$ cat src/rtl/seg7_pkg.sv
// Shared constants for the multiplexed 7-segment driver: hex glyph table,
// segment bit positions and the scan FSM state type.
package seg7_pkg;

  localparam int SEG_A  = 0;
  localparam int SEG_B  = 1;
  localparam int SEG_C  = 2;
  localparam int SEG_D  = 3;
  localparam int SEG_E  = 4;
  localparam int SEG_F  = 5;
  localparam int SEG_G  = 6;
  localparam int SEG_DP = 7;

  localparam logic [7:0] SEG_OFF = 8'hFF;

  // Active-low {g..a} glyphs for nibble values 0..F
  localparam logic [6:0] HEX_SEG [16] = '{
    7'h40, 7'h79, 7'h24, 7'h30, 7'h19, 7'h12, 7'h02, 7'h78,
    7'h00, 7'h10, 7'h08, 7'h03, 7'h46, 7'h21, 7'h06, 7'h0E
  };

  typedef enum logic {
    ST_GUARD = 1'b0,
    ST_SCAN  = 1'b1
  } scanState_t;

endpackage

$ cat src/rtl/hex_seg_dec.sv
// Combinational nibble-to-glyph decoder; blank forces every segment dark.
module hex_seg_dec
  import seg7_pkg::*;
(
  input  logic [3:0] nibble,
  input  logic       blank,
  output logic [6:0] segs
);

  assign segs = blank ? SEG_OFF[SEG_G:SEG_A] : HEX_SEG[nibble];

endmodule

$ cat src/rtl/seg7_scan_mux.sv
// Time-multiplexed hex display driver: input latch, per-digit blank/dot,
// leading-zero suppression and an all-dark guard interval between digits.
module seg7_scan_mux
  import seg7_pkg::*;
#(
  parameter int DIGITS    = 8,
  parameter int SCAN_CYC  = 100000,
  parameter int GUARD_CYC = 4,
  parameter int IDX_W     = $clog2(DIGITS)
) (
  input  logic                  clk,
  input  logic                  rst_n,
  input  logic [4*DIGITS-1:0]   data,
  input  logic [DIGITS-1:0]     dp,
  input  logic [DIGITS-1:0]     blank,
  input  logic                  le,
  input  logic                  lzs,
  output logic [7:0]            seg,
  output logic [DIGITS-1:0]     an,
  output logic [IDX_W-1:0]      scan_idx
);

  localparam int CNT_TOP = ((SCAN_CYC > GUARD_CYC) ? SCAN_CYC : GUARD_CYC) - 1;
  localparam int CNT_W   = (CNT_TOP < 1) ? 1 : $clog2(CNT_TOP + 1);
  localparam logic [DIGITS-1:0] AN_OFF = '1;

  logic [DIGITS-1:0][3:0] dataQ;
  logic [DIGITS-1:0]      dpQ;
  logic [DIGITS-1:0]      blankQ;

  scanState_t             state;
  scanState_t             stateNext;
  logic [CNT_W-1:0]       cnt;
  logic [CNT_W-1:0]       cntNext;
  logic [IDX_W-1:0]       scanIdx;
  logic [IDX_W-1:0]       idxNext;
  logic [DIGITS-1:0]      anReg;
  logic [DIGITS-1:0]      anNext;
  logic [7:0]             segReg;
  logic [7:0]             segNext;

  logic                   guardDone;
  logic                   scanDone;
  logic [DIGITS:1]        upperZero;
  logic [DIGITS-1:0]      zeroRun;
  logic                   selDark;
  logic [6:0]             litSegs;
  logic [7:0]             litPattern;

  always_ff @(posedge clk or negedge rst_n) begin
    if (!rst_n) begin
      dataQ  <= '0;
      dpQ    <= '0;
      blankQ <= '0;
    end else if (!le) begin
      dataQ  <= data;
      dpQ    <= dp;
      blankQ <= blank;
    end
  end

  // upperZero[i]: nibbles i..DIGITS-1 are all zero; digit 0 is never suppressed
  assign upperZero[DIGITS] = 1'b1;
  assign zeroRun[0]        = 1'b0;
  for (genvar gi = 1; gi < DIGITS; gi++) begin : g_lzs
    assign upperZero[gi] = (dataQ[gi] == 4'h0) && upperZero[gi+1];
    assign zeroRun[gi]   = lzs && upperZero[gi];
  end

  assign guardDone = (state == ST_GUARD) && (cnt == CNT_W'(GUARD_CYC - 1));
  assign scanDone  = (state == ST_SCAN)  && (cnt == CNT_W'(SCAN_CYC - 1));

  // The pattern is looked up for the index that will be lit after this edge,
  // so a new anode and its glyph leave the output registers together.
  assign idxNext = !guardDone ? scanIdx :
                   (scanIdx == IDX_W'(DIGITS - 1)) ? '0 : scanIdx + 1'b1;

  assign selDark = blankQ[idxNext] | zeroRun[idxNext];

  hex_seg_dec u_dec (
    .nibble (dataQ[idxNext]),
    .blank  (selDark),
    .segs   (litSegs)
  );

  always_comb begin
    litPattern              = SEG_OFF;
    litPattern[SEG_G:SEG_A] = litSegs;
    litPattern[SEG_DP]      = blankQ[idxNext] ? 1'b1 : ~dpQ[idxNext];
  end

  always_ff @(posedge clk or negedge rst_n) begin
    if (!rst_n) begin
      state   <= ST_GUARD;
      cnt     <= '0;
      scanIdx <= IDX_W'(DIGITS - 1);
      anReg   <= AN_OFF;
      segReg  <= SEG_OFF;
    end else begin
      state   <= stateNext;
      cnt     <= cntNext;
      scanIdx <= idxNext;
      anReg   <= anNext;
      segReg  <= segNext;
    end
  end

  always_comb begin
    stateNext = state;
    cntNext   = cnt + 1'b1;
    anNext    = AN_OFF;
    segNext   = SEG_OFF;
    case (state)
      ST_GUARD: begin
        if (guardDone) begin
          cntNext   = '0;
          stateNext = ST_SCAN;
          anNext    = ~(DIGITS'(1) << idxNext);
          segNext   = litPattern;
        end
      end
      ST_SCAN: begin
        if (scanDone) begin
          cntNext   = '0;
          stateNext = ST_GUARD;
        end else begin
          anNext    = ~(DIGITS'(1) << idxNext);
          segNext   = litPattern;
        end
      end
      default: begin
        cntNext   = '0;
        stateNext = ST_GUARD;
      end
    endcase
  end

  assign seg      = segReg;
  assign an       = anReg;
  assign scan_idx = scanIdx;

endmodule
$ cat config.mk
export PLATFORM = ihp-sg13g2
export DESIGN_NAME = seg7_scan_mux
export DESIGN_NICKNAME = d
export VERILOG_FILES = /design/src/rtl/seg7_pkg.sv /design/src/rtl/hex_seg_dec.sv /design/src/rtl/seg7_scan_mux.sv
export SDC_FILE = /design/constraint.sdc
export NUM_CORES = 1
export LEC_CHECK = 0
export BUFFER_PORTS_ARGS = -buffer_cell sg13g2_buf_2
export CORE_MARGIN = 22
export CORE_UTILIZATION = 61
export CTS_BUF_LIST = sg13g2_buf_8 sg13g2_buf_16
export CTS_CLUSTER_SIZE = 8
export DETAILED_ROUTE_END_ITERATION = 8
export PLACE_DENSITY = 0.87
export SETUP_SLACK_MARGIN = 0.2
export SYNTH_ARGS = -nofsm -noshare
export SYNTH_HDL_FRONTEND = slang
export SYNTH_SLANG_ARGS = --single-unit
$ cat constraint.sdc
create_clock -name clk -period 4.06 [get_ports clk]
set_input_delay 0.203 -clock clk [delete_from_list [all_inputs] [get_ports clk]]
set_output_delay 0.203 -clock clk [all_outputs]
set_load 0.005 [all_outputs]
==> metrics, run 1 <==
die width ~160 microns; IO Count a little over 70; area of the multi-input gates 3250 sq um; full die area 24900 sq um; Max Root-Sink Buffers 2; Pleak 272 nW; starting density of the core 63.6%; first-pass detailed-route iteration total 4; Cell Area, Synth 7890 sq um; Clock Tree Root buf_8; share of cells above drive strength 1 between 10% and 20%; Data required, critical path roughly 4.2 ns; simple-gate share of the synthesized area about 16%; GPL Wtd Cong 0.525; first-pass GRT wire length ~24000 microns; die height 158 microns; synth cell count leaders 85 x dfrbpq_1, 56 x mux2_1, 36 x nor2_1; Global Route Usage Sum under 10%; total CTS buffers 17; Post-DP HPWL 11500 microns; multiplexer share of the synthesized area 13.1%; Seq cells post-synth 85; top-count cell post-synth dfrbpq_1; Fmax achieved 427 MHz; htree depth 4; maximum vdd drop 3.34 mV; # port buffers 70; Worst Skew 0.00842 ns; register area 4160 sq um; Crit Path Category flip-flop to flip-flop; failing checks max-fanout violations; Crit. End Element flip-flop; P&R area growth vs syn 17.4%; Final Hold Fails 0; Nets 564; Fin Hold WS 0.0973 ns; number of library cell types mapped by synthesis 35; Worst-Margin Slew roughly 0.42 ns; count of pins over their slew limit 0; main combinational cell family by area after synthesis simple AND/OR/NAND/NOR gates; fill cell count 491; final wirelength 14800 microns; total grt overflow 0; outcome complete, but fails checks; crit-path cells nor4_2 > and4_1 > and4_1 > a21o_1 > buf_1 > a22oi_1 > a22oi_1 > buf_1 > nor2b_2 > o21ai_1 > a221oi_1; post-synthesis compound-gate area fraction 9.28%; xor/xnor share of the synthesized area between 3 and 4%; via/cell ratio 6.69; CTS tree done; Ys Warns 1; arrival time at the worst endpoint ~2.5 ns; CTS Sinks 85; Crit-path slowest cell a22oi_1; Core Region 12400 sq um; Cell Rows 29; largest net degree at the start of global routing 17; Worst setup SP type flip-flop; pwr/cell area 236 nW/um^2; Max-cap violations 0; initial antenna violation count 0; Vias 3486; Slew headroom 83.1%; post-CTS setup buffers 0; HP Class input pin to flip-flop; Skew-Pair Late Insertion Delay 0.30 ns; # setup viols final 0; ANT cells 0; drt wl/cell 28.4 microns; Yosys top cell area share 52.8%; CTS clk-pin slew, worst paths 0.03 ns; Synth Area per Inst 18.9 sq um; Final min period between 2 and 2.5 ns; Tap Count 0; Crit path largest cell delay about 0.27 ns; post-cts resize count 0; Syn Nets 469; Fin Setup TNS 0 ns; vias in the first global route 3587; leading area contributor after synthesis dfrbpq_1; sequential share of the synthesized area 52.8%; Post-synth top flop dfrbpq_1; period utilization ~58%; final antenna-violating net count 0; Synth area leaders dfrbpq_1 53%, mux2_1 13%, nor2_1 3.3%, a221oi_1 2.9%, a22oi_1 2.2%; DRC Markers 0; Synth Instances 417; DR iter-0 viols 226; unrepaired setup endpoints after global routing no; max-fanout violation count 1; maximum fanout along the worst path 8; CTS Hold Bufs 0
==> power by group <==
group | internal [mW] | switching [mW] | total, mW
clock | 0.597 | 0.263 | 0.861
combinational | 0.0702 | 0.0565 | 0.127
sequential | 1.18 | 0.0270 | 1.20
total | 1.84 | 0.347 | 2.19
==> metrics by stage <==
| step | total power [mW] | utilization, % | cells | setup slack (ns) | cell area, sq um |
|---|---|---|---|---|---|
| after floorplan | 1.28 | - | 417 | 2.30 | 7890 |
| after global placement | 1.33 | 68.1 | 493 | 1.95 | 8450 |
| after detailed placement | 1.34 | 68.1 | 493 | 1.82 | 8450 |
| after CTS | 2.20 | 74.6 | 521 | 1.78 | 9260 |
| after global routing | 2.25 | 74.6 | 521 | 1.57 | 9260 |
| final | 2.19 | 74.6 | 521 | 1.72 | 9260 |
==> layer usage <==
layer	routed length (microns)	part of all wire [%]	global-route usage, %	vias to the layer above
Metal1	-	-	-	1739
Metal2	7420	50	21.9	1617
Metal3	6660	45	13.2	128
Metal4	712	4.8	0.226	2
Metal5	13	0.088	0	-
==> placed cells by master (no fill, tap or decap), types with 2 or more instances in the layout <==
| cell type | netlist | layout |
|---|---|---|
| a21o_1 | 5 | 5 |
| a21oi_1 | 10 | 10 |
| a221oi_1 | 16 | 16 |
| a22oi_1 | 16 | 16 |
| and2_1 | 7 | 7 |
| and4_1 | 2 | 2 |
| buf_1 | 11 | 35 |
| buf_16 | 0 | 16 |
| buf_2 | 9 | 70 |
| dfrbpq_1 | 85 | 85 |
| inv_1 | 28 | 39 |
| mux2_1 | 56 | 56 |
| nand2_1 | 17 | 17 |
| nand2b_1 | 5 | 5 |
| nand3_1 | 17 | 17 |
| nand3b_1 | 2 | 2 |
| nand4_1 | 5 | 5 |
| nor2_1 | 36 | 36 |
| nor2b_1 | 5 | 5 |
| nor2b_2 | 2 | 2 |
| nor3_1 | 16 | 16 |
| nor4_1 | 8 | 8 |
| o21ai_1 | 19 | 19 |
| or2_1 | 2 | 2 |
| or3_1 | 3 | 3 |
| or4_1 | 3 | 3 |
| xnor2_1 | 11 | 11 |
| xor2_1 | 6 | 6 |
==> area by class of cell <==
type | instances | share of cell area [%]
timing repair buffer | 105 | 9.60
clock inverter | 11 | 0.646
multi-input combinational | 275 | 35.1
sequential | 85 | 45.0
inverter | 28 | 1.65
clock buffer | 17 | 8.09
==> logic make-up after synthesis <==
group	Yosys count
simple gates	135
compound gates	66
mux	57
buf+inv	57
flops	85
xor+xnor	17
==> worst paths after layout <==
| path | slack, ns | end | cells past startpoint | start |
|---|---|---|---|---|
| setup / recovery | 1.72 | seg[5] | 11 | cnt[2] |
| hold / removal | 0.1 | blankQ[6] | 2 | blank[6] |
| setup reg to reg | 1.72 | seg[5] | 11 | cnt[2] |
| hold reg to reg | 0.27 | cnt[0] | 1 | cnt[0] |
| max in group asynchronous | 2.95 | dataQ[9] | 5 | rst_n |
| min in group asynchronous | 0.29 | dpQ[5] | 2 | rst_n |
==> worst max-delay path, delay by kind of cell (launching register included) <==
| kind | cells | cell delay (ns) |
|---|---|---|
| and+or+nand+nor | 4 | 0.80 |
| AOI/OAI and AO/OA | 5 | 0.79 |
| buffers and inverters | 2 | 0.39 |
| DFF | 1 | 0.23 |
==> state kept, by name, summed over array words and instances (netlist names) <==
name and cells:
seg 8, cnt 17, an 8, scan_idx 3, blankQ 8, state 1, dpQ 8, dataQ 32
No activity file was read; power rests on OpenSTA's default activity.
==> run 2: changes to the inputs <==
--- a/config.mk
+++ b/config.mk
@@ -7,11 +7,11 @@
 export LEC_CHECK = 0
 export BUFFER_PORTS_ARGS = -buffer_cell sg13g2_buf_2
 export CORE_MARGIN = 22
-export CORE_UTILIZATION = 61
+export CORE_UTILIZATION = 57
 export CTS_BUF_LIST = sg13g2_buf_8 sg13g2_buf_16
 export CTS_CLUSTER_SIZE = 8
 export DETAILED_ROUTE_END_ITERATION = 8
-export PLACE_DENSITY = 0.87
+export PLACE_DENSITY = 0.82
 export SETUP_SLACK_MARGIN = 0.2
 export SYNTH_ARGS = -nofsm -noshare
 export SYNTH_HDL_FRONTEND = slang
==> constraint.sdc (replaced) <==
create_clock -name clk -period 2.4 [get_ports clk]
set_input_delay 0.12 -clock clk [delete_from_list [all_inputs] [get_ports clk]]
set_output_delay 0.12 -clock clk [all_outputs]
set_load 0.005 [all_outputs]
==> run 2 against run 1 <==
Effect of this change: the flow still finishes with violations (max-fanout violations); combinational power up 97%; clock skew up 0.00076 ns; global-route usage down 0.50 points; design area up 5.5%; critical path type unchanged; largest cell class unchanged.
==> metrics, run 2 (synthesis gave the netlist of run 1 again) <==
Fin Hold WS 0.0134 ns (-0.0839 ns); Crit-path slowest cell or4_1; Max-cap violations 0 (unchanged); crit-path cells or4_1 > or2_1 > nor3_2 > mux2_2 > buf_1 > a22oi_1 > a22oi_1 > buf_2 > nor2_1 > mux2_1 > a221oi_1; Critical R2R Launch cnt[13]; ANT cells 0 (unchanged); Worst Skew 0.00918 ns (+0.000762 ns); drt wl/cell 28.6 microns (+0.50%); Core Region 13300 sq um (+7.0%); Crit path largest cell delay 0.25 ns (-0.02 ns); worst reg2reg path depth 11 (unchanged); HP Class input pin to flip-flop; Crit path max-delay family simple AND/OR/NAND/NOR gates; maximum fanout along the worst path 8 (unchanged); arrival time at the worst endpoint 2.29 ns (-0.20 ns); die height 162 microns (+2.5%); DR iter-0 viols 339 (+50%); first-pass detailed-route iteration total 5 (+1); first-pass GRT wire length 23600 microns (+0.12%); Crit Path Category flip-flop to flip-flop; htree depth 4 (unchanged); placed inst area 8480 sq um (+0.30%); Largest regs dataQ (32), cnt (17); Hold EP dataQ[14]; CTS tree done; Final Hold Fails 0 (unchanged); # port buffers 70 (unchanged); most frequent CP cell a22oi_1; total CTS buffers 17 (unchanged); largest reg by FF count dataQ; GPL Wtd Cong 0.536 (+2.1%); Global Route Usage Sum 8.07% (-0.50 points); max-fanout violation count 1 (unchanged); Clock Tree Root buf_8; outcome complete, but fails checks; Fin Setup TNS 0 ns (unchanged); Skew-Pair Late Insertion Delay 0.30 ns (about the same); maximum vdd drop 6.30 mV (+89%); vias in the first global route 3628 (+1.1%); P&R area growth vs syn 23.9%; total grt overflow 0 (unchanged); largest net degree at the start of global routing 17 (unchanged); Data required, critical path 2.56 ns (-1.65 ns); post-place setup slack 0.296 ns (-1.52 ns); Final min period 2.14 ns (-0.206 ns); final core utilization 73.6% (-0.98 points); die width 162 microns (+2.5%); failing checks max-fanout violations; Cell Rows 30 (+3.4%); Final WS setup 0.263 ns (-1.45 ns); RR Endpoint seg[1]; WHS Path Cells 2 (unchanged); final wirelength 16000 microns (+7.8%); final antenna-violating net count 0 (unchanged); Worst-Margin Slew 0.375 ns (-0.0495 ns); starting density of the core 59.4% (-4.1 points); CTS clk-pin slew, worst paths 0.03 ns (about the same); commonest cells after routing, fill and taps aside 85 x dfrbpq_1, 74 x buf_2, 56 x mux2_1, 45 x buf_1, 39 x inv_1; unrepaired setup endpoints after global routing no; Worst setup SP type flip-flop; commonest non-fill, non-tap cell in the layout dfrbpq_1; Max Root-Sink Buffers 2 (unchanged); IO Count 71 (unchanged); count of pins over their slew limit 0 (unchanged); Crit. End Element flip-flop; Slew headroom 85.0% (+2.0 points); period utilization 89.0% (+31 points); WP buf/inv 2 (unchanged); hold_sp data[14]; via/cell ratio 6.65 (-0.57%); Nets 602 (+6.7%); pwr/cell area 384 nW/um^2 (+62%); max reg flops 32 (unchanged); reg2reg setup slack 0.26 ns (-1.45 ns); Tap Count 0 (unchanged); Pleak 301 nW (+10%); Vias 3719 (+6.7%); fin area 9780 sq um (+5.5%); DRC Markers 0 (unchanged); Fmax achieved 468 MHz (+9.6%); CTS Sinks 85 (unchanged); Post-DP HPWL 11500 microns (about the same); # setup viols final 0 (unchanged); share of cells above drive strength 1 18.1% (+0.026 points); full die area 26100 sq um (+5.0%); initial antenna violation count 0 (unchanged)
-- run 2: cell types whose count changed in the layout (fill, tap and decap cells not counted), sizes merged --
cell	delta
dlygate4sd3	+22
buf	+16
-- run 2: worst max path at each step --
stage,depth (start not counted),end,start
2_1_floorplan,11,seg[1],cnt[2]
3_3_place_gp,11,seg[1],cnt[13]
3_5_place_dp,11,seg[1],cnt[2]
4_1_cts,11,seg[1],cnt[13]
5_1_grt,11,seg[1],cnt[13]
6_report,11,seg[1],cnt[13]
-- run 2: routing by layer --
| layer | track usage, % | up-vias | wire (microns) |
|---|---|---|---|
| Metal3 | 13.1 | 182 | 7140 |
| Metal2 | 19.8 | 1709 | 7780 |
| Metal4 | 0.175 | 4 | 1030 |
| Metal1 | - | 1824 | - |
| Metal5 | 0 | - | 19 |
-- run 2: report_power, final --
group          switching [mW]  internal (mW)
clock network           0.455           1.01
logic                   0.102          0.147
registers              0.0461           1.99
-- run 2: timing repair --
item                                    CTS  global route
setup buffers                             0            13
endpoints found under the setup margin    0             6
hold endpoints to repair                  6            16
resized for setup                         0             3
hold buffers                              6            16
-- run 2: stage by stage --
stage          instances  power [mW]
2_1_floorplan        417        2.17
3_3_place_gp         496        2.25
3_5_place_dp         496        2.26
4_1_cts              530        3.73
5_1_grt              559        3.85
6_report             559        3.75
-- run 2: worst register-to-register path: cells and delay by family, from the launching register on --
family,cells,stage delay (ns)
mux,2,0.35
flops,1,0.21
buf+inv,2,0.32
compound gates,3,0.42
simple gates,4,0.70
-- run 2: cell type report --
class                           count  area [sq um]
Inverter                           28           152
Timing Repair Buffer              143          1400
Sequential cell                    85          4160
Clock buffer                       17           749
Fill cell                         554          3510
Clock inverter                     11          59.9
Multi-Input combinational cell    275          3260
==> run 3: changes to the inputs <==
--- a/config.mk
+++ b/config.mk
@@ -11,6 +11,7 @@
 export CTS_BUF_LIST = sg13g2_buf_8 sg13g2_buf_16
 export CTS_CLUSTER_SIZE = 8
 export DETAILED_ROUTE_END_ITERATION = 8
+export MAX_ROUTING_LAYER = Metal4
 export PLACE_DENSITY = 0.82
 export SETUP_SLACK_MARGIN = 0.2
 export SYNTH_ARGS = -nofsm -noshare
==> run 3 against run 2 <==
Effect of this change: the run still ends with max-fanout violations unresolved; total power rose by 0.16%; sequential share of layout area fell by 0.14 points; critical path depth did not move; combinational power barely moved; via count barely moved; critical endpoint is now seg[3]; largest power group unchanged.
==> metrics, run 3 (synthesis gave the netlist of run 1 again) <==
Fin Setup TNS 0 ns (unchanged); failing checks max-fanout violations; Post-DP HPWL 11500 microns (unchanged); unrepaired setup endpoints after global routing no; count of pins over their slew limit 0 (unchanged); highest routed layer Metal4; Max Root-Sink Buffers 2 (unchanged); Design Power 3.76 mW (+0.16%); commonest non-fill, non-tap cell in the layout dfrbpq_1; commonest cells after routing, fill and taps aside 85 x dfrbpq_1, 74 x buf_2, 56 x mux2_1, 45 x buf_1, 39 x inv_1; CTS clk-pin slew, worst paths 0.03 ns (about the same); Crit-path slowest cell and4_1; Crit path max-delay family simple AND/OR/NAND/NOR gates; Vias 3718 (-0.027%); starting density of the core 59.4% (unchanged); P&R area growth vs syn 24.3%; Skew-Pair Late Insertion Delay 0.30 ns (about the same); ANT cells 0 (unchanged); # port buffers 70 (unchanged); max-fanout violation count 1 (unchanged); Final WS setup 0.265 ns (+0.00198 ns); period utilization 88.9% (about the same); WP buf/inv 2 (unchanged); Clock Tree Root buf_8; initial antenna violation count 0 (unchanged); largest net degree at the start of global routing 17 (unchanged); maximum fanout along the worst path 8 (unchanged); CTS Sinks 85 (unchanged); first-pass GRT wire length 23700 microns (+0.24%); die height 162 microns (unchanged); first-pass detailed-route iteration total 5 (unchanged); full die area 26100 sq um (unchanged); Worst Skew 0.00949 ns (+0.000310 ns); Crit Path Category flip-flop to flip-flop; GPL Wtd Cong 0.657 (+23%); maximum vdd drop 6.74 mV (+6.9%); Global Route Usage Sum 11.2% (+3.1 points); max reg flops 32 (unchanged); Tap Count 0 (unchanged); largest reg by FF count dataQ; Core Region 13300 sq um (unchanged); CTS tree done; reg2reg setup slack 0.27 ns (about the same); share of cells above drive strength 1 18.0% (-0.064 points); Largest regs dataQ (32), cnt (17); final wirelength 16100 microns (+0.90%); total grt overflow 0 (unchanged); DR iter-0 viols 317 (-6.5%); Cell Rows 30 (unchanged); Final Hold Fails 0 (unchanged); Nets 604 (+0.33%); Final min period 2.13 ns (-0.00198 ns); final core utilization 73.9% (+0.25 points); drt wl/cell 28.7 microns (+0.54%); final antenna-violating net count 0 (unchanged); via/cell ratio 6.63 (-0.38%); DRC Markers 0 (unchanged); die width 162 microns (unchanged); htree depth 4 (unchanged); Max-cap violations 0 (unchanged); Data required, critical path 2.55 ns (about the same); Metal2 wire length 7850 microns (+0.96%); Fin Hold WS 0.0153 ns (+0.00196 ns); Crit path largest cell delay 0.24 ns (about the same); outcome complete, but fails checks; Worst-Margin Slew 0.388 ns (+0.0127 ns); DR WL Metal4 1150 microns (+11%); vias in the first global route 3661 (+0.91%); IO Count 71 (unchanged); HP Class input pin to flip-flop; Worst setup SP type flip-flop; Crit. End Element flip-flop; Fmax achieved 468 MHz (about the same); Slew headroom 84.5% (-0.51 points); total CTS buffers 17 (unchanged); post-place setup slack 0.296 ns (unchanged); crit-path cells and2_1 > and4_1 > and4_1 > a21o_1 > buf_2 > a22oi_1 > a22oi_1 > buf_2 > nor2b_1 > mux2_1 > a221oi_1; DR WL Metal3 7120 microns (-0.34%); pwr/cell area 383 nW/um^2 (-0.18%); arrival time at the worst endpoint 2.28 ns (about the same); Pleak 301 nW (+0.13%); # setup viols final 0 (unchanged)
run 3: cell types whose count changed in the layout (fill, tap and decap cells not counted):
cell           previous run  this run
dlygate4sd3_1            22        24
run 3: final cells by class:
| cell class | count | area, sq um |
|---|---|---|
| clock inverter | 11 | 59.9 |
| clock buffer | 17 | 749 |
| inverter | 28 | 152 |
| fill | 543 | 3470 |
| timing repair buffer | 145 | 1430 |
| multi-input combinational | 275 | 3260 |
| sequential | 85 | 4160 |
run 3: worst paths after layout:
kind                               start        end  depth (start not counted)
worst min register to register    cnt[0]     cnt[0]                          1
min in group asynchronous          rst_n  dataQ[20]                          1
worst max register to register    cnt[0]     seg[3]                         11
worst min-delay path            data[24]  dataQ[24]                          2
worst max-delay path              cnt[0]     seg[3]                         11
max in group asynchronous          rst_n   dataQ[3]                          4
run 3: worst register-to-register path: cells and delay by family (launching register included):
kind,cells,stage delay (ns)
simple gates,4,0.68
compound gates,4,0.65
buf+inv,2,0.34
flops,1,0.21
mux,1,0.12
run 3: routing by layer:
metal / track usage [%] / up-vias
Metal3: 12.9 / 208
Metal2: 20.0 / 1683
Metal4: 0.175 / 0
Metal1: - / 1827
Metal5: - / -
run 3: where the power goes:
group          switching [mW]  internal [mW]
Clock                   0.458           1.01
Sequential             0.0455           1.99
Combinational           0.104          0.149
run 3: stage by stage:
stage,instance area [sq um],instances
floorplan,7890,417
global placement,8480,496
detailed placement,8480,496
CTS,9390,530
global route,9810,561
finish,9810,561
run 3: timing repair:
action	in CTS	in global routing
resized for setup	0	3
hold endpoints to repair	6	18
setup endpoints to repair	0	6
setup buffers	0	13
hold buffers	6	18
